This design was run with a modified .lib file in place of the original IHP SG13G2 PDK's. Gate delays, capacitances and power were changed (see the excerpt below), so these are not the results of the original IHP SG13G2. The PDK's .lef, .gds and wire RC files are unchanged.

## config.mk

```make
export PLATFORM = ihp-sg13g2
export DESIGN_NAME = regfile_write_arbiter
export DESIGN_NICKNAME = d
export VERILOG_FILES = /design/src/rtl/regfile_write_arbiter.sv
export SDC_FILE = /design/constraint.sdc
export NUM_CORES = 1
export LEC_CHECK = 0
export BUFFER_PORTS_ARGS = -buffer_cell sg13g2_buf_2
export CAP_MARGIN = 15
export CORE_MARGIN = 20
export CORE_UTILIZATION = 40
export DETAILED_ROUTE_END_ITERATION = 10
export LIB_FILES = /design/modified/sg13g2_stdcell_typ_1p20V_25C.lib
export PLACE_DENSITY = 0.69
export SYNTH_ARGS = -nofsm -noshare
export SYNTH_HDL_FRONTEND = slang
export SYNTH_SLANG_ARGS = --single-unit
```

## constraint.sdc

```tcl
create_clock -name clk -period 2.52 [get_ports clk]
set_clock_uncertainty 0.2 [all_clocks]
set_input_delay 0.252 -clock clk [delete_from_list [all_inputs] [get_ports clk]]
set_output_delay 0.252 -clock clk [all_outputs]
set_load 0.02 [all_outputs]
```

## src/rtl/regfile_write_arbiter.sv

```systemverilog
// Round-robin arbiter for the register_file write port, with a clear pass of R0..R30 after every reset.
// Define REGFILE_ARB_STATS_EN to add saturating per-port grant and zero-register drop counters.
//   state | meaning
//   CLEAR | zeroing R0..ZERO_REG-1, requesters held off
//   RUN   | round-robin arbitration between port 0 and port 1
module regfile_write_arbiter #(
    parameter int ADDR_W   = 5,
    parameter int DATA_W   = 32,
    parameter int ZERO_REG = 31
) (
    input  logic              clk,
    input  logic              rst,
    input  logic              req0_valid,
    input  logic [ADDR_W-1:0] req0_addr,
    input  logic [DATA_W-1:0] req0_data,
    output logic              req0_ready,
    input  logic              req1_valid,
    input  logic [ADDR_W-1:0] req1_addr,
    input  logic [DATA_W-1:0] req1_data,
    output logic              req1_ready,
    output logic              rf_we,
    output logic [ADDR_W-1:0] rf_wa,
    output logic [DATA_W-1:0] rf_wd,
    output logic              init_busy
`ifdef REGFILE_ARB_STATS_EN
    ,
    output logic [15:0]       grant0_cnt,
    output logic [15:0]       grant1_cnt,
    output logic [7:0]        zero_drop_cnt
`endif
);

    typedef enum logic {S_CLEAR, S_RUN} state_t;

    localparam logic [ADDR_W-1:0] ZERO_ADDR = ADDR_W'(ZERO_REG);
    localparam logic [ADDR_W-1:0] LAST_CLR  = ADDR_W'(ZERO_REG - 1);

    state_t            state_q, state_d;
    logic [ADDR_W-1:0] clear_ptr_q, clear_ptr_d;
    logic              last_grant_q, last_grant_d;
    logic              rf_we_q, rf_we_d;
    logic [ADDR_W-1:0] rf_wa_q, rf_wa_d;
    logic [DATA_W-1:0] rf_wd_q, rf_wd_d;
    logic              xfer;
    logic [ADDR_W-1:0] sel_addr;
    logic [DATA_W-1:0] sel_data;

    always_comb begin
        state_d      = state_q;
        clear_ptr_d  = clear_ptr_q;
        last_grant_d = last_grant_q;
        rf_we_d      = 1'b0;
        rf_wa_d      = rf_wa_q;
        rf_wd_d      = rf_wd_q;
        req0_ready   = 1'b0;
        req1_ready   = 1'b0;
        xfer         = 1'b0;
        sel_addr     = req0_addr;
        sel_data     = req0_data;
        case (state_q)
            S_CLEAR: begin
                rf_we_d = 1'b1;
                rf_wa_d = clear_ptr_q;
                rf_wd_d = '0;
                // Pointer stops at the last cleared address instead of wrapping.
                if (clear_ptr_q == LAST_CLR) begin
                    state_d = S_RUN;
                end else begin
                    clear_ptr_d = clear_ptr_q + 1'b1;
                end
            end
            S_RUN: begin
                if (req0_valid && (!req1_valid || last_grant_q)) begin
                    req0_ready   = 1'b1;
                    last_grant_d = 1'b0;
                end else if (req1_valid) begin
                    req1_ready   = 1'b1;
                    last_grant_d = 1'b1;
                    sel_addr     = req1_addr;
                    sel_data     = req1_data;
                end
                xfer = req0_ready | req1_ready;
                if (xfer && sel_addr != ZERO_ADDR) begin
                    rf_we_d = 1'b1;
                    rf_wa_d = sel_addr;
                    rf_wd_d = sel_data;
                end
            end
            default: state_d = S_CLEAR;
        endcase
    end

    always_ff @(posedge clk) begin
        if (rst) begin
            state_q      <= S_CLEAR;
            clear_ptr_q  <= '0;
            last_grant_q <= 1'b1;
            rf_we_q      <= 1'b0;
            rf_wa_q      <= '0;
            rf_wd_q      <= '0;
        end else begin
            state_q      <= state_d;
            clear_ptr_q  <= clear_ptr_d;
            last_grant_q <= last_grant_d;
            rf_we_q      <= rf_we_d;
            rf_wa_q      <= rf_wa_d;
            rf_wd_q      <= rf_wd_d;
        end
    end

    assign rf_we     = rf_we_q;
    assign rf_wa     = rf_wa_q;
    assign rf_wd     = rf_wd_q;
    assign init_busy = (state_q == S_CLEAR);

`ifdef REGFILE_ARB_STATS_EN
    logic [15:0] grant0_cnt_q, grant1_cnt_q;
    logic [7:0]  zero_drop_cnt_q;
    logic        zero_drop;

    assign zero_drop = xfer && (sel_addr == ZERO_ADDR);

    always_ff @(posedge clk) begin
        if (rst) begin
            grant0_cnt_q    <= '0;
            grant1_cnt_q    <= '0;
            zero_drop_cnt_q <= '0;
        end else begin
            if (req0_valid && req0_ready && grant0_cnt_q != '1)
                grant0_cnt_q <= grant0_cnt_q + 1'b1;
            if (req1_valid && req1_ready && grant1_cnt_q != '1)
                grant1_cnt_q <= grant1_cnt_q + 1'b1;
            if (zero_drop && zero_drop_cnt_q != '1)
                zero_drop_cnt_q <= zero_drop_cnt_q + 1'b1;
        end
    end

    assign grant0_cnt    = grant0_cnt_q;
    assign grant1_cnt    = grant1_cnt_q;
    assign zero_drop_cnt = zero_drop_cnt_q;
`endif

endmodule

```

## ihp-sg13g2_excerpts/config.mk

```make
# Some lines of ihp-sg13g2/config.mk
# A value set with ?= is a default, which the design's own settings replace.
export DONT_USE_CELLS += \
sg13g2_lgcp_1 \
sg13g2_sighold \
sg13g2_slgcp_1 \
sg13g2_dfrbp_2
export IO_PLACER_V ?= Metal2
export IO_PLACER_H ?= Metal3
export MIN_ROUTING_LAYER    ?= Metal2
export MAX_ROUTING_LAYER    ?= Metal5
```

## ihp-sg13g2_excerpts/tech.lef

```lef
# Some lines of ihp-sg13g2/lef/sg13g2_tech.lef
LAYER Metal2
  TYPE ROUTING ;
  DIRECTION VERTICAL ;
  PITCH 0.48 ;
  WIDTH 0.20 ;
END Metal2
LAYER Metal3
  TYPE ROUTING ;
  DIRECTION HORIZONTAL ;
  PITCH 0.42 ;
  WIDTH 0.20 ;
END Metal3
LAYER Metal4
  TYPE ROUTING ;
  DIRECTION VERTICAL ;
  PITCH 0.48 ;
  WIDTH 0.20 ;
END Metal4
LAYER Metal5
  TYPE ROUTING ;
  DIRECTION HORIZONTAL ;
  PITCH 0.42 ;
  WIDTH 0.20 ;
END Metal5
# Some lines of ihp-sg13g2/lef/sg13g2_stdcell.lef
SITE CoreSite
  CLASS CORE ;
  SIZE 0.48 BY 3.78 ;
END CoreSite
```

## ihp-sg13g2_excerpts/setRC.tcl

```tcl
# Some lines of ihp-sg13g2/setRC.tcl
# Resistance in kohm and capacitance in pF, per um of wire. Final timing uses extracted values instead.
set_layer_rc -layer Metal2 -resistance 2.53519E-03 -capacitance 1.69121E-04
set_layer_rc -layer Metal3 -resistance 1.54329E-03 -capacitance 1.82832E-04
set_layer_rc -layer Metal4 -resistance 6.31424E-04 -capacitance 1.66454E-04
set_layer_rc -layer Metal5 -resistance 6.84051E-04 -capacitance 8.57431E-05
set_wire_rc -signal -resistance 2.07259E-03 -capacitance 1.73072E-04
set_wire_rc -clock -resistance 2.48603E-03 -capacitance 1.44812E-04
```

## ihp-sg13g2_excerpts/modified/cells.lib

```liberty
/* modified .lib: these are not the original PDK's values */
/* Excerpt of the modified library that the flow read. It holds, for a selection of cell families,
   the type with the most total area after synthesis of the first run. It also covers part of the
   worst setup path after synthesis of the first run. Delay tables are given for some arcs of that
   path, cut to the rows and columns near its slews and loads. Of an arc's conditions, only those
   that set its delay on the path are kept. Further tables are examples, with their first few index
   points only. Everything else is left out. */
/* /design/modified/sg13g2_stdcell_typ_1p20V_25C.lib (modified) */
library (sg13g2_stdcell_typ_1p20V_25C) {
  delay_model : table_lookup;
  capacitive_load_unit (1,pf);
  leakage_power_unit : "1pW";
  time_unit : "1ns";
  voltage_unit : "1V";
  nom_voltage : 1.2;
  power_lut_template (POWER_7x7ds1) {
    variable_1 : input_transition_time;
    variable_2 : total_output_net_capacitance;
  }
  lu_table_template (TIMING_DELAY_7x7ds1) {
    variable_1 : input_net_transition;
    variable_2 : total_output_net_capacitance;
  }
  power_lut_template (passive_POWER_7x1ds1) {
    variable_1 : input_transition_time;
  }
  cell (sg13g2_a21o_1) {
    area : 12.7008;
    pin (X) {
      direction : "output";
      function : "((A1*A2)+B1)";
      timing () {
        related_pin : "A2";
        timing_sense : positive_unate;
        timing_type : combinational;
        when : "!B1";
        cell_rise (TIMING_DELAY_7x7ds1) {
          index_1 ("0.0966, 0.174");
          index_2 ("0.001, 0.0234");
          values ( \
            "0.161538, 0.258823", \
            "0.194774, 0.293559" \
          );
        }
      }
    }
    pin (A1) {
      direction : "input";
      capacitance : 0.0034785;
      rise_capacitance : 0.00346877;
      fall_capacitance : 0.00348824;
    }
    pin (A2) {
      direction : "input";
      capacitance : 0.0035934;
      rise_capacitance : 0.00364978;
      fall_capacitance : 0.003537;
    }
    pin (B1) {
      direction : "input";
      capacitance : 0.00336849;
      rise_capacitance : 0.00345083;
      fall_capacitance : 0.00328616;
    }
  }
  cell (sg13g2_a21oi_1) {
    area : 9.072;
    cell_leakage_power : 117.911;
    pin (Y) {
      direction : "output";
      function : "!((A1*A2)+B1)";
    }
    pin (A1) {
      direction : "input";
      capacitance : 0.00385782;
      rise_capacitance : 0.00382198;
      fall_capacitance : 0.00389366;
    }
    pin (A2) {
      direction : "input";
      capacitance : 0.00390335;
      rise_capacitance : 0.00396265;
      fall_capacitance : 0.00384404;
    }
    pin (B1) {
      direction : "input";
      capacitance : 0.00368421;
      rise_capacitance : 0.00377446;
      fall_capacitance : 0.00359397;
    }
  }
  cell (sg13g2_a22oi_1) {
    area : 10.8486;
    pin (Y) {
      direction : "output";
      function : "!((A1*A2)+(B1*B2))";
      timing () {
        related_pin : "B1";
        timing_sense : negative_unate;
        timing_type : combinational;
        when : "(A1 * !A2)";
        cell_rise (TIMING_DELAY_7x7ds1) {
          index_1 ("0.0966, 0.174");
          index_2 ("0.001, 0.0234");
          values ( \
            "0.120003, 0.308561", \
            "0.148581, 0.355699" \
          );
        }
      }
    }
    pin (A1) {
      direction : "input";
      capacitance : 0.00397262;
      rise_capacitance : 0.00394313;
      fall_capacitance : 0.00400211;
    }
    pin (A2) {
      direction : "input";
      capacitance : 0.00396248;
      rise_capacitance : 0.00402824;
      fall_capacitance : 0.00389674;
    }
    pin (B1) {
      direction : "input";
      capacitance : 0.00388847;
      rise_capacitance : 0.00406406;
      fall_capacitance : 0.0037129;
    }
    pin (B2) {
      direction : "input";
      capacitance : 0.0038597;
      rise_capacitance : 0.00394085;
      fall_capacitance : 0.00377856;
    }
  }
  cell (sg13g2_and2_1) {
    area : 9.072;
    cell_leakage_power : 167.884;
    pin (X) {
      direction : "output";
      function : "(A*B)";
      timing () {
        related_pin : "A";
        timing_sense : positive_unate;
        timing_type : combinational;
        cell_rise (TIMING_DELAY_7x7ds1) {
          index_1 ("0.0186, 0.0966, 0.174");
          index_2 ("0.001, 0.0234, 0.039");
          values ( \
            "0.100772, 0.205325, 0.271753", \
            "0.149701, 0.255732, 0.322045", \
            "0.181809, 0.289096, 0.355753" \
          );
        }
      }
    }
    pin (A) {
      direction : "input";
      capacitance : 0.00335618;
      rise_capacitance : 0.00335857;
      fall_capacitance : 0.00335378;
    }
    pin (B) {
      direction : "input";
      capacitance : 0.00334768;
      rise_capacitance : 0.00341814;
      fall_capacitance : 0.00327722;
    }
  }
  cell (sg13g2_buf_16) {
    area : 45.36;
    pin (X) {
      direction : "output";
      function : "A";
      timing () {
        related_pin : "A";
        timing_sense : positive_unate;
        timing_type : combinational;
        cell_rise (TIMING_DELAY_7x7ds1) {
          index_1 ("0.0186, 0.0966");
          index_2 ("0.001, 0.3744");
          values ( \
            "0.0537308, 0.124744", \
            "0.0898656, 0.162025" \
          );
        }
      }
    }
    pin (A) {
      direction : "input";
      capacitance : 0.0216534;
      rise_capacitance : 0.0220165;
      fall_capacitance : 0.0212903;
    }
  }
  cell (sg13g2_buf_8) {
    area : 23.5872;
    cell_leakage_power : 713.471;
    pin (X) {
      direction : "output";
      function : "A";
    }
    pin (A) {
      direction : "input";
      capacitance : 0.0108785;
      rise_capacitance : 0.0110602;
      fall_capacitance : 0.0106969;
    }
  }
  cell (sg13g2_dfrbpq_1) {
    area : 48.9888;
    cell_leakage_power : 428.833;
    pin (Q) {
      direction : "output";
      function : "IQ";
      timing () {
        related_pin : "CLK";
        timing_sense : non_unate;
        timing_type : rising_edge;
        cell_rise (TIMING_DELAY_7x7ds1) {
          index_1 ("0.0186, 0.0966, 0.174");
          index_2 ("0.001, 0.0234");
          values ( \
            "0.171943, 0.243712", \
            "0.213271, 0.285672", \
            "0.241507, 0.313775" \
          );
        }
      }
    }
    pin (CLK) {
      direction : "input";
      capacitance : 0.00376676;
      rise_capacitance : 0.00403832;
      fall_capacitance : 0.00344995;
      internal_power () {
        rise_power (passive_POWER_7x1ds1) {
          index_1 ("0.0186, 0.0966, 0.174");
          values ( \
            "0.0100526, 0.00970106, 0.00972508" \
          );
        }
      }
    }
    pin (D) {
      direction : "input";
      capacitance : 0.00193068;
      rise_capacitance : 0.00191696;
      fall_capacitance : 0.00194442;
    }
    pin (RESET_B) {
      direction : "input";
      capacitance : 0.00691786;
      rise_capacitance : 0.00693136;
      fall_capacitance : 0.0069066;
    }
    ff (IQ,IQN) {
      clear : "RESET_B'";
      clocked_on : "CLK";
      next_state : "D";
    }
  }
  cell (sg13g2_inv_1) {
    area : 5.4432;
    cell_leakage_power : 61.7431;
    pin (Y) {
      direction : "output";
      function : "!(A)";
      timing () {
        related_pin : "A";
        timing_sense : negative_unate;
        timing_type : combinational;
        cell_rise (TIMING_DELAY_7x7ds1) {
          index_1 ("0.0186, 0.0966");
          index_2 ("0.001, 0.0234, 0.039");
          values ( \
            "0.0345487, 0.142627, 0.21527", \
            "0.0669201, 0.213997, 0.289535" \
          );
        }
      }
    }
    pin (A) {
      direction : "input";
      capacitance : 0.00272408;
      rise_capacitance : 0.00277324;
      fall_capacitance : 0.00267492;
    }
  }
  cell (sg13g2_mux2_1) {
    area : 18.144;
    cell_leakage_power : 206.925;
    pin (X) {
      direction : "output";
      function : "(!S*A0)+(S*A1)";
      timing () {
        related_pin : "S";
        timing_sense : negative_unate;
        timing_type : combinational;
        when : "(A0 * !A1)";
        cell_fall (TIMING_DELAY_7x7ds1) {
          index_1 ("0.0186, 0.0966, 0.174");
          index_2 ("0.001, 0.0234");
          values ( \
            "0.238404, 0.352056", \
            "0.295826, 0.409355", \
            "0.332418, 0.445743" \
          );
        }
      }
      internal_power () {
        related_pin : "S";
        rise_power (POWER_7x7ds1) {
          index_1 ("0.0186, 0.0966");
          index_2 ("0.001, 0.0234");
          values ( \
            "0.0087137, 0.00907908", \
            "0.00862601, 0.00897286" \
          );
        }
      }
    }
    pin (A0) {
      direction : "input";
      capacitance : 0.00333666;
      rise_capacitance : 0.00338761;
      fall_capacitance : 0.0032857;
    }
    pin (A1) {
      direction : "input";
      capacitance : 0.00346153;
      rise_capacitance : 0.00351228;
      fall_capacitance : 0.00341078;
    }
    pin (S) {
      direction : "input";
      capacitance : 0.00606037;
      rise_capacitance : 0.00611591;
      fall_capacitance : 0.00600484;
    }
  }
  cell (sg13g2_nand3_1) {
    area : 9.072;
    cell_leakage_power : 79.3382;
    pin (Y) {
      direction : "output";
      function : "!(A*B*C)";
    }
    pin (A) {
      direction : "input";
      capacitance : 0.00290857;
      rise_capacitance : 0.0029449;
      fall_capacitance : 0.00287224;
    }
    pin (B) {
      direction : "input";
      capacitance : 0.00303958;
      rise_capacitance : 0.00314606;
      fall_capacitance : 0.00293311;
    }
    pin (C) {
      direction : "input";
      capacitance : 0.00300896;
      rise_capacitance : 0.00313125;
      fall_capacitance : 0.00288667;
    }
  }
  cell (sg13g2_nand4_1) {
    area : 10.8864;
    pin (Y) {
      direction : "output";
      function : "!(A*B*C*D)";
      timing () {
        related_pin : "C";
        timing_sense : negative_unate;
        timing_type : combinational;
        cell_fall (TIMING_DELAY_7x7ds1) {
          index_1 ("0.0186, 0.0966, 0.174");
          index_2 ("0.001, 0.0234");
          values ( \
            "0.101363, 0.329106", \
            "0.134195, 0.367491", \
            "0.157137, 0.400858" \
          );
        }
      }
    }
    pin (A) {
      direction : "input";
      capacitance : 0.00289974;
      rise_capacitance : 0.00293149;
      fall_capacitance : 0.00286798;
    }
    pin (B) {
      direction : "input";
      capacitance : 0.00304044;
      rise_capacitance : 0.00313805;
      fall_capacitance : 0.00294283;
    }
    pin (C) {
      direction : "input";
      capacitance : 0.00305936;
      rise_capacitance : 0.0031698;
      fall_capacitance : 0.00294892;
    }
    pin (D) {
      direction : "input";
      capacitance : 0.00302933;
      rise_capacitance : 0.00315248;
      fall_capacitance : 0.00290619;
    }
  }
  cell (sg13g2_nor2b_1) {
    area : 9.072;
    cell_leakage_power : 140.679;
    pin (Y) {
      direction : "output";
      function : "!(A+!B_N)";
      timing () {
        related_pin : "A";
        timing_sense : negative_unate;
        timing_type : combinational;
        cell_rise (TIMING_DELAY_7x7ds1) {
          index_1 ("0.0186, 0.0966, 0.174");
          index_2 ("0.001, 0.0234");
          values ( \
            "0.0614603, 0.292473", \
            "0.101362, 0.353846", \
            "0.122872, 0.412035" \
          );
        }
      }
      internal_power () {
        related_pin : "B_N";
        rise_power (POWER_7x7ds1) {
          index_1 ("0.0186, 0.0966");
          index_2 ("0.001, 0.0234");
          values ( \
            "0.00611218, 0.00634648", \
            "0.00597261, 0.00627252" \
          );
        }
      }
    }
    pin (A) {
      direction : "input";
      capacitance : 0.00353741;
      rise_capacitance : 0.00362683;
      fall_capacitance : 0.00344799;
    }
    pin (B_N) {
      direction : "input";
      capacitance : 0.00274178;
      rise_capacitance : 0.00277832;
      fall_capacitance : 0.00270525;
    }
  }
  cell (sg13g2_o21ai_1) {
    area : 9.072;
    cell_leakage_power : 153.234;
    pin (Y) {
      direction : "output";
      function : "!((A1+A2)*B1)";
      timing () {
        related_pin : "A1";
        timing_sense : negative_unate;
        timing_type : combinational;
        cell_rise (TIMING_DELAY_7x7ds1) {
          index_1 ("0.0186, 0.0966");
          index_2 ("0.001, 0.0234, 0.039");
          values ( \
            "0.0815466, 0.272825, 0.4038", \
            "0.116325, 0.312359, 0.44368" \
          );
        }
      }
    }
    pin (A1) {
      direction : "input";
      capacitance : 0.00337155;
      rise_capacitance : 0.00346418;
      fall_capacitance : 0.00327892;
    }
    pin (A2) {
      direction : "input";
      capacitance : 0.0033406;
      rise_capacitance : 0.00352754;
      fall_capacitance : 0.00315366;
    }
    pin (B1) {
      direction : "input";
      capacitance : 0.00320963;
      rise_capacitance : 0.00329962;
      fall_capacitance : 0.00311964;
    }
  }
  cell (sg13g2_tiehi) {
    area : 7.2576;
    cell_leakage_power : 42.9689;
    pin (L_HI) {
      direction : "output";
      function : "1";
    }
  }
  cell (sg13g2_xor2_1) {
    area : 14.5152;
    cell_leakage_power : 188.513;
    pin (X) {
      direction : "output";
      function : "(A^B)";
      timing () {
        related_pin : "A";
        timing_sense : non_unate;
        timing_type : combinational;
        cell_rise (TIMING_DELAY_7x7ds1) {
          index_1 ("0.0186, 0.0966");
          index_2 ("0.001, 0.0234, 0.039");
          values ( \
            "0.0704714, 0.2288, 0.33724", \
            "0.104808, 0.26852, 0.377312" \
          );
        }
      }
    }
    pin (A) {
      direction : "input";
      capacitance : 0.00608999;
      rise_capacitance : 0.00616247;
      fall_capacitance : 0.00601749;
    }
    pin (B) {
      direction : "input";
      capacitance : 0.00544375;
      rise_capacitance : 0.00552978;
      fall_capacitance : 0.00535772;
    }
  }
}
```

Results with the modified .lib:
# == Word level (Yosys, flattened, before mapping) ==
# Cells that the tools add are included.
# word_totals
ff_bits,45
inputBits,78
elab_cells,42
output_inout_bits,41
# op_classes
bitwise_logic,3
eq_ne,3
muxes,22
n_addsub,1
n_reduce_logical,7
# ops
op,count
32-bit 2-to-1 mux,3
32-bit one-hot mux with 2 select lines,1
5-bit 2-to-1 mux,4
1-bit 2-to-1 mux,12
5-bit one-hot mux with 2 select lines,1
"5-bit by 1-bit adder with 5-bit output, second input constant",1
"5-bit equality test, second input constant",1
"5-bit != test, second input constant",1
2-bit AND reduction,2
1-bit logical AND,2
"2-bit by 1-bit != test with 1-bit output, second input constant",1
1-bit inverter,2
1-bit one-hot mux with 2 select lines,1
2-bit nonzero test,1
1-bit logical NOT,1
1-bit logical OR,1
1-bit OR,1

# == Longest topological paths before layout ==
# Gate-level depths: netlist of the first run.
# logic_depth
depth_word,9
depth_mapped,7
mapped_depth_nobuf,5

# == Worst setup path before layout of the first run ==
# OpenSTA, ideal clock, no wires.
# synth_path
path_type,input-to-reg
startpoint,in req0_valid
endpoint,"reg rf_wa_q[1], in the netlist rf_wa[1]"
t_arrival_ns,1.366
setup_slack_ns,0.810
path_buffers,2
cell_stages,7
setup_time_ns,0.145
required_ns,2.175
cell_sequence,nand2_1 -> nand4_1 -> a22oi_1 -> a21o_1 -> buf_8 -> buf_16 -> mux2_1
# synth_via
elab_chain_len,6
elab_cells_between_ends,13
cone_classes,eq/ne: 2; mux: 8; bitwise: 1; reduce/logical: 2
# synth_lines
element,line_no,rtl
from (decl),13,"input logic req0_valid,"
1-bit logical AND *,73,if (req0_valid && (!req1_valid || last_grant_q)) begin
5-bit 2-to-1 mux / 1-bit 2-to-1 mux (equally long branches),73,
5-bit 2-to-1 mux / 1-bit 2-to-1 mux (equally long branches),60,case (state_q)
5-bit != test / 1-bit OR (equally long branches),"83, 82",
1-bit logical AND,83,if (xfer && sel_addr != ZERO_ADDR) begin
2-bit by 1-bit != test with 1-bit output (no source line),--,
to (signal assigned),106,rf_wa_q <= rf_wa_d;
to (decl),42,"logic [ADDR_W-1:0] rf_wa_q, rf_wa_d;"
# Mark *: on every way between the ends. The rest lies on a longest branch, timed or not. The select of a mux whose other input is x is not followed.
# A chain may end at the register's enable or synchronous reset.

# == Worst setup path after layout of the first run ==
# layout_path
startpoint,reg last_grant_q
endpoint,"reg rf_wd_q[18], in the netlist rf_wd[18]"
# layout_via
elab_chain_len,7
elab_cells_between_ends,15
cone_classes,eq/ne: 2; mux: 9; bitwise: 1; reduce/logical: 3
# layout_lines
element,line_no,rtl
from (decl),40,"logic last_grant_q, last_grant_d;"
from (signal assigned),104,last_grant_q <= last_grant_d;
1-bit logical OR *,73,
1-bit logical AND *,73,
5-bit 2-to-1 mux / 1-bit 2-to-1 mux (equally long branches),73,
5-bit 2-to-1 mux / 1-bit 2-to-1 mux (equally long branches),60,
5-bit != test / 1-bit OR (equally long branches),"83, 82",
1-bit logical AND,83,
2-bit by 1-bit != test with 1-bit output (no source line),--,
to (signal assigned),107,rf_wd_q <= rf_wd_d;
to (decl),43,"logic [DATA_W-1:0] rf_wd_q, rf_wd_d;"
# Marks and branches as above.

# == Cells and area after synthesis of the first run, for the excerpt's cell types ==
# synth_cells_by_type
lib_cell,count,total_area_um2
dfrbpq_1,45,2204.5
mux2_1,69,1251.9
nor2b_1,39,353.8
and2_1,34,308.4
a21oi_1,12,108.9
buf_8,4,94.3
buf_16,2,90.7
o21ai_1,8,72.6
xor2_1,3,43.5
nand3_1,4,36.3
inv_1,6,32.7
nand4_1,3,32.7
a21o_1,2,25.4
a22oi_1,2,21.7
tiehi,1,7.3
other types (9),32,266.7
total,266,4951.4

# == Slew, load and delay along the worst setup path after synthesis of the first run ==
# OpenSTA, ideal clock, no wires.
# synth_path_start
path_type,input-to-reg
input_arrival_ns,0.2520
# synth_path_arcs
lib_cell,arc,edges,input_transition_ns,load_pF,arc_delay_ns
nand2_1,B -> Y,fall -> rise,0.0000,0.0213,0.0952
nand4_1,C -> Y,rise -> fall,0.1273,0.0037,0.1720
a22oi_1,B1 -> Y,fall -> rise,0.1112,0.0036,0.1481
a21o_1,A2 -> X,rise -> rise,0.1146,0.0160,0.2345
buf_8,A -> X,rise -> rise,0.1085,0.0930,0.1288
buf_16,A -> X,rise -> rise,0.0591,0.0612,0.0840
mux2_1,S -> X,rise -> fall,0.0296,0.0019,0.2513
# synth_capture
t_arrival_ns,1.3659
required_ns,2.1755
setup_slack_ns,0.8096

Results with the modified .lib:
==> metrics.md, run 1 <==
| Metric | Value |
|---|---|
| # setup viols final | 0 |
| Port-buffer cells | 118 |
| Max-fanout violation count | 0 |
| Grt Metal3 use | 0.0933 |
| Initial antenna violation count | 0 |
| Fmax | 480 MHz |
| Share of cells above drive strength 1 | 0.304 |
| Max-cap viol count | 0 |
| Num CTS Buffers | 9 |
| Detailed-route via count | 2241 |
| GPL Wtd Cong | 0.549 |
| LEAKAGE | 283 nW |
| Seq cells post-synth | 45 |
| Tapcells | 0 |
| Setup bufs post-CTS | 0 |
| Clock slew at reported path FFs | 50 ps |
| Pin count of the biggest net entering global routing | 9 |
| R2r worst-path depth | 7 |
| Post-layout nets | 528 |
| Data required, critical path | 2410 ps |
| Reg-to-reg slack, setup | 440 ps |
| Syn Inst Count | 266 |
| Overflow after GRT | 0 |
| FF-to-FF End | rf_wd[18] |
| RSZ-0062 raised after global routing | no |
| # fillers | 693 |
| Routed wire length | 10700 µm |
| I/O pin count | 119 |
| Final worst slack | 436 ps |
| Via/cell ratio | 4.97 |
| Sequential fraction of the synthesis area | 0.445 |
| First-pass detailed-route iteration total | 4 |
| Resized Gates After CTS | 0 |
| Mapped Area | 4950 µm² |
| Area grow syn2layout | 29.9% |
| Top cell type by total area after synthesis | dfrbpq_1 |
| Area contributors post-synth | dfrbpq_1 (45%), mux2_1 (25%), nor2b_1 (7.1%), and2_1 (6.2%), a21oi_1 (2.2%) |
| Reg-to-Reg Start | last_grant_q |
| GRT Total Usage | 0.0650 |
| Yosys top cell area share | 0.445 |
| Rel. slew slack | 0.857 |
| GRT Metal4 Usage | 0 |
| Fin. Hold Viols | 0 |
| Cell Pwr Density | 232 nW/µm² |
| Hold Crit Class | input port to flop |
| Worst-Skew Late Latency | 240 ps |
| Syn avg cell area | 18.6 µm² |
| Dpl hpwl | 9080 µm |
| DIE AREA | 22900 µm² |
| Core ar. | 11700 µm² |
| Worst setup path end | rf_wd[18] |
| Nature of the critical path endpoint | flop |
| Root buffer cell | buf_4 |
| Most Used Layer, Global Route | Metal2 |
| TNS Setup | 0 ps |
| Final Cycle Share | 0.827 |
| CTS Sinks | 45 |
| Die height | 151 µm |
| Worst Tran Pin Value | 359 ps |
| CTS tree | built |
| Hold_ws | 190 ps |
| Post-route ant nets | 0 |
| Place WS | 340 ps |
| Slew Viols, Final | 0 |
| Vias in the first global route | 2460 |
| Worst EP arrival | 1980 ps |
| Crit Path Max Fanout | 8 |
| Clk buf depth | 2 |
| DR WL/cell | 23.8 µm |
| Initial Util | 0.422 |
| Synth cell types | 24 |
| Metal2 Resource Use GR | 0.177 |
| Post-layout min period | 2080 ps |
| Die width | 151 µm |
| CTS HTree Levels | 3 |
| Initial DRC count | 150 |
| Peak supply drop | 2.52 mV |
| YS warnings | 1 |
| Multi-input logic area | 2420 µm² |
| First-pass GRT wire length | 16700 µm |
| Antenna Cells | 0 |
| Number of remaining DRC errors | 0 |
| Hold-fix buffers, CTS | 0 |
| Status | complete, no violations |
| Startpoint class of the critical path | flop |
| CP startpoint | last_grant_q |
| Worst setup path class | flop to flop |
| # rows | 28 |
| FF+latch area | 2200 µm² |
[state kept, by name, indices dropped and copies added (netlist names)]
signal	cells
clear_ptr_q	5
rf_we	1
last_grant_q	1
rf_wa	5
rf_wd	32
state_q	1
[area by class of cell]
class	count	share of cell area
tie	45	0.0508
timing repair buffer	146	0.199
clock buffer	12	0.0245
sequential	45	0.343
multi-input combinational	196	0.376
inverter	7	0.00621
[synthesized netlist by cell type, drive strengths merged]
library cell  count
a22oi             2
xor2              3
buf              17
inv               7
a21o              2
nor2             11
o21ai             8
nand2             4
a21oi            12
and2             35
mux2             69
nand4             3
tiehi             1
and3              1
xnor2             1
dfrbpq           45
nor3              2
nor2b            39
nand3             4
[how the worst min path moves through the flow]
stage                   startpoint              to  slack [ps]  cells past startpoint
floorplan           clear_ptr_q[4]  clear_ptr_q[4]         210                      2
global placement    clear_ptr_q[0]  clear_ptr_q[0]         230                      2
detailed placement  clear_ptr_q[4]  clear_ptr_q[4]         240                      2
CTS                            rst  clear_ptr_q[2]         180                      3
global route                   rst  clear_ptr_q[2]         190                      3
finish                         rst  clear_ptr_q[2]         190                      3
[kinds of logic (layout without fill, tap and decap cells)]
| group | count (synthesis) | after routing | share of synthesized area |
|---|---|---|---|
| AO/OA/AOI/OAI | 24 | 24 | 0.0462 |
| XOR/XNOR | 4 | 4 | 0.0117 |
| buffers and inverters | 24 | 165 | 0.0645 |
| flip-flops | 45 | 45 | 0.445 |
| multiplexers | 69 | 69 | 0.253 |
| other | 1 | 45 | 0.00147 |
| AND/OR/NAND/NOR | 99 | 99 | 0.178 |
[report_power, final]
group	internal (mW)	total (mW)	switching [mW]
registers	0.880	0.885	0.00457
logic	0.0932	0.153	0.0602
clock network	0.260	0.453	0.193
[critical path, stage by stage (launching register included)]
cell	delay (ps)
dfrbpq_1	240
nand2_1	170
nand4_1	200
a22oi_1	170
a21o_1	220
buf_1	200
buf_2	210
mux2_1	340
[stage by stage]
stage | utilization | area, µm² | cells | power (mW)
after CTS | 0.548 | 6430 | 451 | 1.50
after global placement | 0.535 | 6270 | 439 | 1.05
after detailed placement | 0.535 | 6270 | 439 | 1.05
after global routing | 0.548 | 6430 | 451 | 1.54
after floorplan | - | 5270 | 310 | 0.978
final | 0.548 | 6430 | 451 | 1.49
[layout by cell type (no fill, tap or decap)]
master / instances
buf_4: 9
tiehi: 45
a21o_1: 2
nor2_1: 11
xnor2_1: 1
and2_2: 1
and3_1: 1
nor2b_1: 39
a21oi_1: 12
nand4_1: 3
a22oi_1: 2
nor3_1: 2
and2_1: 34
mux2_1: 69
inv_2: 1
buf_2: 126
xor2_1: 3
nand2_1: 4
dfrbpq_1: 45
buf_1: 23
inv_1: 6
o21ai_1: 8
nand3_1: 4
[layer usage]
metal / vias to the layer above / routed length (µm) / part of all wire
Metal1: 1255 / - / -
Metal2: 959 / 6290 / 0.59
Metal3: 24 / 4270 / 0.40
Metal4: 3 / 153 / 0.014
Metal5: - / 13 / 0.0012
No activity file was read; power rests on OpenSTA's default activity.
==> inputs of run 2 (changes only) <==
--- a/config.mk
+++ b/config.mk
@@ -11,7 +11,7 @@
 export CORE_UTILIZATION = 40
 export DETAILED_ROUTE_END_ITERATION = 10
 export LIB_FILES = /design/modified/sg13g2_stdcell_typ_1p20V_25C.lib
-export PLACE_DENSITY = 0.69
+export PLACE_DENSITY = 0.72
 export SYNTH_ARGS = -nofsm -noshare
 export SYNTH_HDL_FRONTEND = slang
 export SYNTH_SLANG_ARGS = --single-unit
==> constraint.sdc (replaced) <==
create_clock -name clk -period 1.7 [get_ports clk]
set_clock_uncertainty 0.2 [all_clocks]
set_input_delay 0.17 -clock clk [delete_from_list [all_inputs] [get_ports clk]]
set_output_delay 0.17 -clock clk [all_outputs]
set_load 0.02 [all_outputs]
Results with the modified .lib:
==> metrics.md, run 2 (synthesis gave the netlist of run 1 again) <==
| Metric | Value |
|---|---|
| Status | finished with violations |
| Failing checks | negative setup slack |
| Die height | 151 µm |
| Startpoint class of the critical path | flop |
| Rel. slew slack | 0.870 |
| Crit-path slowest cell | mux2_1 |
| CTS Sinks | 45 |
| Max-cap viol count | 0 |
| Post-route ant nets | 0 |
| Worst-Skew Late Latency | 230 ps |
| Area grow syn2layout | 42.9% |
| DR WL Metal3 | 4480 µm |
| Post-layout min period | 1830 ps |
| Number of remaining DRC errors | 0 |
| Cell count after placement | 461 |
| Overflow after GRT | 0 |
| Final Cycle Share | 1.08 |
| TNS Setup | -4050 ps |
| First-pass GRT wire length | 17700 µm |
| Root buffer cell | buf_4 |
| I/O pin count | 119 |
| First-pass detailed-route iteration total | 4 |
| Worst Tran Pin Value | 327 ps |
| GRT Total Usage | 0.0690 |
| DIE AREA | 22900 µm² |
| Dpl hpwl | 9590 µm |
| LEAKAGE | 275 nW |
| Port-buffer cells | 118 |
| Initial Util | 0.422 |
| Fmax | 546 MHz |
| # rows | 28 |
| DR WL/cell | 23.9 µm |
| CTS tree | built |
| Commonest non-fill, non-tap cells in the layout | buf_2 (132), mux2_1 (69), tiehi (45) |
| Stages on the worst setup path | 9 |
| Initial antenna violation count | 0 |
| Antenna Cells | 0 |
| Vias in the first global route | 2619 |
| Hold_ws | 136 ps |
| Hold-fix buffers, CTS | 0 |
| CP peak stage delay | 270 ps |
| Critical path's top delay family | compound AO/OA/AOI/OAI gates |
| Metal2 wire length | 6960 µm |
| Via/cell ratio | 4.99 |
| Final Instance Count excl. Fillers | 484 |
| Hold depth | 3 |
| Max-fanout violation count | 0 |
| Share of cells above drive strength 1 | 0.337 |
| Crit path cell chain | and2_2 > buf_2 > o21ai_1 > a22oi_1 > a21o_1 > buf_2 > buf_8 > buf_16 > mux2_1 |
| GPL Wtd Cong | 0.545 |
| Buf/Inv on CP | 4 |
| Hold Crit Class | input port to flop |
| Tapcells | 0 |
| Pin count of the biggest net entering global routing | 9 |
| # setup viols final | 37 |
| Slew Viols, Final | 0 |
| Commonest non-fill, non-tap cell in the layout | buf_2 |
| Data required, critical path | 1590 ps |
| Routed wire length | 11600 µm |
| Clock slew at reported path FFs | 50 ps |
| Peak supply drop | 3.39 mV |
| Post-layout nets | 561 |
| Metal4 routed WL | 131 µm |
| Final worst slack | -133 ps |
| Detailed-route via count | 2413 |
| Crit Path Max Fanout | 8 |
| Fin. Hold Viols | 0 |
| Largest register FFs | 32 |
| Clk buf depth | 2 |
| RSZ-0062 raised after global routing | yes |
| Die width | 151 µm |
| R2r worst-path depth | 9 |
| Cell Pwr Density | 320 nW/µm² |
| Num CTS Buffers | 9 |
| Reg-to-reg slack, setup | -130 ps |
| Core ar. | 11700 µm² |
| Worst setup path class | flop to flop |
| CTS HTree Levels | 3 |
| Initial DRC count | 117 |
| Crit-path most repeated cell | buf_2 |
| Final core utilization | 0.603 |
| Nature of the critical path endpoint | flop |
| Worst EP arrival | 1730 ps |
[run 2: cell types whose count changed in the layout (fill, tap and decap cells not counted)]
cell      change
nand2_2       +1
buf_8         +9
buf_4         +1
buf_1        +11
nor2_1        -2
nor2_2        +2
dfrbpq_2      +1
buf_2         +6
nand2_1       -1
buf_16        +6
dfrbpq_1      -1
[run 2: cell type report]
| class | instances | area [µm²] |
|---|---|---|
| Clock buffer | 12 | 158 |
| Fill cell | 630 | 4660 |
| Inverter | 7 | 39.9 |
| Multi-Input combinational cell | 196 | 2430 |
| Sequential cell | 45 | 2210 |
| Tie cell | 45 | 327 |
| Timing Repair Buffer | 179 | 1920 |
[run 2: stage by stage]
| step | setup slack (ps) | cell area, µm² | power (mW) |
|---|---|---|---|
| 2_1_floorplan | 4.34 | 5270 | 1.45 |
| 3_3_place_gp | -143 | 6540 | 1.57 |
| 3_5_place_dp | -194 | 6540 | 1.58 |
| 4_1_cts | -131 | 7040 | 2.27 |
| 5_1_grt | -244 | 7080 | 2.33 |
| 6_report | -133 | 7080 | 2.26 |
[run 2: path summary, 6_finish.rpt]
check                               startpoint              to
worst max-delay path              last_grant_q       rf_wd[22]
worst min-delay path                       rst           rf_we
worst max register to register    last_grant_q       rf_wd[22]
worst min register to register  clear_ptr_q[4]  clear_ptr_q[4]
[run 2: worst min-delay path: cells and delay by family]
| family | cells | cell delay [ps] |
|---|---|---|
| AND/OR/NAND/NOR | 1 | 110 |
| buffers and inverters | 2 | 260 |
[run 2: metal layers]
| metal | up-vias | GRT usage | share of wire |
|---|---|---|---|
| Metal5 | - | 0 | 0 |
| Metal4 | 0 | 0 | 0.011 |
| Metal3 | 28 | 0.0949 | 0.39 |
| Metal2 | 1066 | 0.193 | 0.60 |
| Metal1 | 1319 | - | - |
[run 2: timing repair]
item / 4_1_cts / 5_1_grt
hold endpoints to repair: 0 / 0
gates resized for setup: 25 / 5
endpoints found under the setup margin: 37 / 38
setup buffers: 10 / 1
pin swaps: 7 / 8
[run 2: power by group]
part,internal [mW],switching (mW)
sequential,1.31,0.00695
combinational,0.179,0.0992
clock,0.385,0.286
total,1.87,0.392
==> inputs of run 3 (changes only) <==
--- a/config.mk
+++ b/config.mk
@@ -7,7 +7,7 @@
 export LEC_CHECK = 0
 export BUFFER_PORTS_ARGS = -buffer_cell sg13g2_buf_2
 export CAP_MARGIN = 15
-export CORE_MARGIN = 20
+export CORE_MARGIN = 24
 export CORE_UTILIZATION = 40
 export DETAILED_ROUTE_END_ITERATION = 10
 export LIB_FILES = /design/modified/sg13g2_stdcell_typ_1p20V_25C.lib
Results with the modified .lib:
==> metrics.md, run 3 (synthesis gave the netlist of run 1 again) <==
| Metric | Value |
|---|---|
| CTS HTree Levels | 3 |
| GRT Total Usage | 0.0619 |
| CTS Sinks | 45 |
| Fin. Hold Viols | 0 |
| Worst EP arrival | 1680 ps |
| Die width | 159 µm |
| Cell count after placement | 461 |
| Post-DP Area | 6540 µm² |
| Via/cell ratio | 4.90 |
| Root buffer cell | buf_4 |
| Status | finished with violations |
| CP peak stage delay | 270 ps |
| Data required, critical path | 1590 ps |
| Clk buf depth | 2 |
| Overall power | 2.24 mW |
| Crit-path slowest cell | mux2_1 |
| Num CTS Buffers | 9 |
| Crit Path Max Fanout | 8 |
| Dpl hpwl | 9960 µm |
| Tapcells | 0 |
| Port-buffer cells | 118 |
| Post-route ant nets | 0 |
| Share of cells above drive strength 1 | 0.331 |
| Hold_ws | 103 ps |
| Grt Metal3 use | 0.0894 |
| GPL Wtd Cong | 0.570 |
| Cell Pwr Density | 318 nW/µm² |
| GRT Metal4 Usage | 0 |
| Area grow syn2layout | 42.1% |
| Die height | 159 µm |
| Detailed-route via count | 2372 |
| Max-fanout violation count | 0 |
| Initial Util | 0.422 |
| Post-layout min period | 1790 ps |
| # fillers | 635 |
| Fmax | 559 MHz |
| Rel. slew slack | 0.919 |
| Internal | 1.86 mW |
| Peak supply drop | 3.60 mV |
| Number of remaining DRC errors | 0 |
| First-pass detailed-route iteration total | 4 |
| # rows | 28 |
| Largest register FFs | 32 |
| Sw Ratio | 0.169 |
| DIE AREA | 25400 µm² |
| Hold Crit Class | input port to flop |
| Hold-fix buffers, CTS | 0 |
| Worst Tran Pin Value | 204 ps |
| Final Instance Count excl. Fillers | 484 |
| Commonest non-fill, non-tap cell in the layout | buf_2 |
| Initial DRC count | 82 |
| Nature of the critical path endpoint | flop |
| Initial antenna violation count | 0 |
| Failing checks | negative setup slack |
| First-pass GRT wire length | 17900 µm |
| # setup viols final | 37 |
| Startpoint class of the critical path | flop |
| Comb pwr share | 0.120 |
| Sequential power share | 0.587 |
| Vias in the first global route | 2607 |
| I/O pin count | 119 |
| Overflow after GRT | 0 |
| Clock share of power | 0.294 |
| Commonest non-fill, non-tap cells in the layout | buf_2 (130), mux2_1 (69), tiehi (45) |
| Post-layout nets | 561 |
| Routed wire length | 11800 µm |
| LEAKAGE | 275 nW |
| Clock slew at reported path FFs | 50 ps |
| Max-cap viol count | 0 |
| Most Used Layer, Global Route | Metal2 |
| Slew Viols, Final | 0 |
| Switch Pwr | 0.377 mW |
| DR WL/cell | 24.5 µm |
| Worst-Skew Late Latency | 220 ps |
| Worst setup path class | flop to flop |
| Pin count of the biggest net entering global routing | 9 |
| Crit path cell chain | and2_2 > nor2_2 > buf_2 > buf_8 > buf_16 > mux2_1 > and2_1 > mux2_1 |
| CTS tree | built |
| TNS Setup | -2360 ps |
| Crit-path most repeated cell | mux2_1 |
| Final worst slack | -90.5 ps |
| Core ar. | 11700 µm² |
| RSZ-0062 raised after global routing | yes |
| Metal2 Resource Use GR | 0.167 |
| Final Cycle Share | 1.05 |
| Antenna Cells | 0 |
| Design area | 7030 µm² |
[run 3: changes by cell type in the layout (fill, tap and decap cells not counted)]
cell    previous run  this run
a21o_1             2         1
nor2_1             9        10
a21o_2             0         1
buf_1             34        37
buf_2            132       130
nor2_2             2         1
buf_16             6         5
[run 3: power by group through the flow]
stage | logic (mW) | clock network (mW) | registers (mW)
3_5_place_dp | 0.249 | 0 | 1.33
6_report | 0.268 | 0.657 | 1.31
2_1_floorplan | 0.118 | 0 | 1.33
3_3_place_gp | 0.244 | 0 | 1.33
5_1_grt | 0.288 | 0.721 | 1.31
4_1_cts | 0.252 | 0.679 | 1.31
[run 3: final timing paths]
kind	start	endpoint	slack [ps]	cells after the start
worst max register to register	last_grant_q	rf_wd[2]	-90	8
worst max-delay path	last_grant_q	rf_wd[2]	-90	8
worst min-delay path	rst	clear_ptr_q[2]	100	3
worst min register to register	clear_ptr_q[0]	clear_ptr_q[0]	260	2
[run 3: layer usage]
layer / wire length (µm) / part of all wire
Metal3: 4640 / 0.39
Metal5: 0 / 0
Metal2: 7070 / 0.60
Metal4: 130 / 0.011
[run 3: timing repair]
| action | 4_1_cts | 5_1_grt |
|---|---|---|
| setup buffers | 3 | 8 |
| pin swaps | 4 | 8 |
| endpoints found under the setup margin | 37 | 37 |
| resized for setup | 14 | 13 |
[run 3: critical path: cells and delay by family (launching register included)]
kind          cells  cell delay [ps]
mux               2              480
simple gates      3              470
flops             1              220
buf+inv           3              280
[run 3: final cells by class]
class | count | area (µm²) | share of cell area
multi-input combinational | 196 | 2430 | 0.345
sequential | 45 | 2210 | 0.314
timing repair buffer | 179 | 1870 | 0.266
tie | 45 | 327 | 0.0464
clock buffer | 12 | 158 | 0.0224
inverter | 7 | 39.9 | 0.00567
[run 3: per-stage QoR]
step,utilization,worst slack (ps)
detailed placement,0.557,-211
global placement,0.557,-158
CTS,0.583,-128
floorplan,-,4.34
finish,0.599,-90.5
global route,0.599,-176
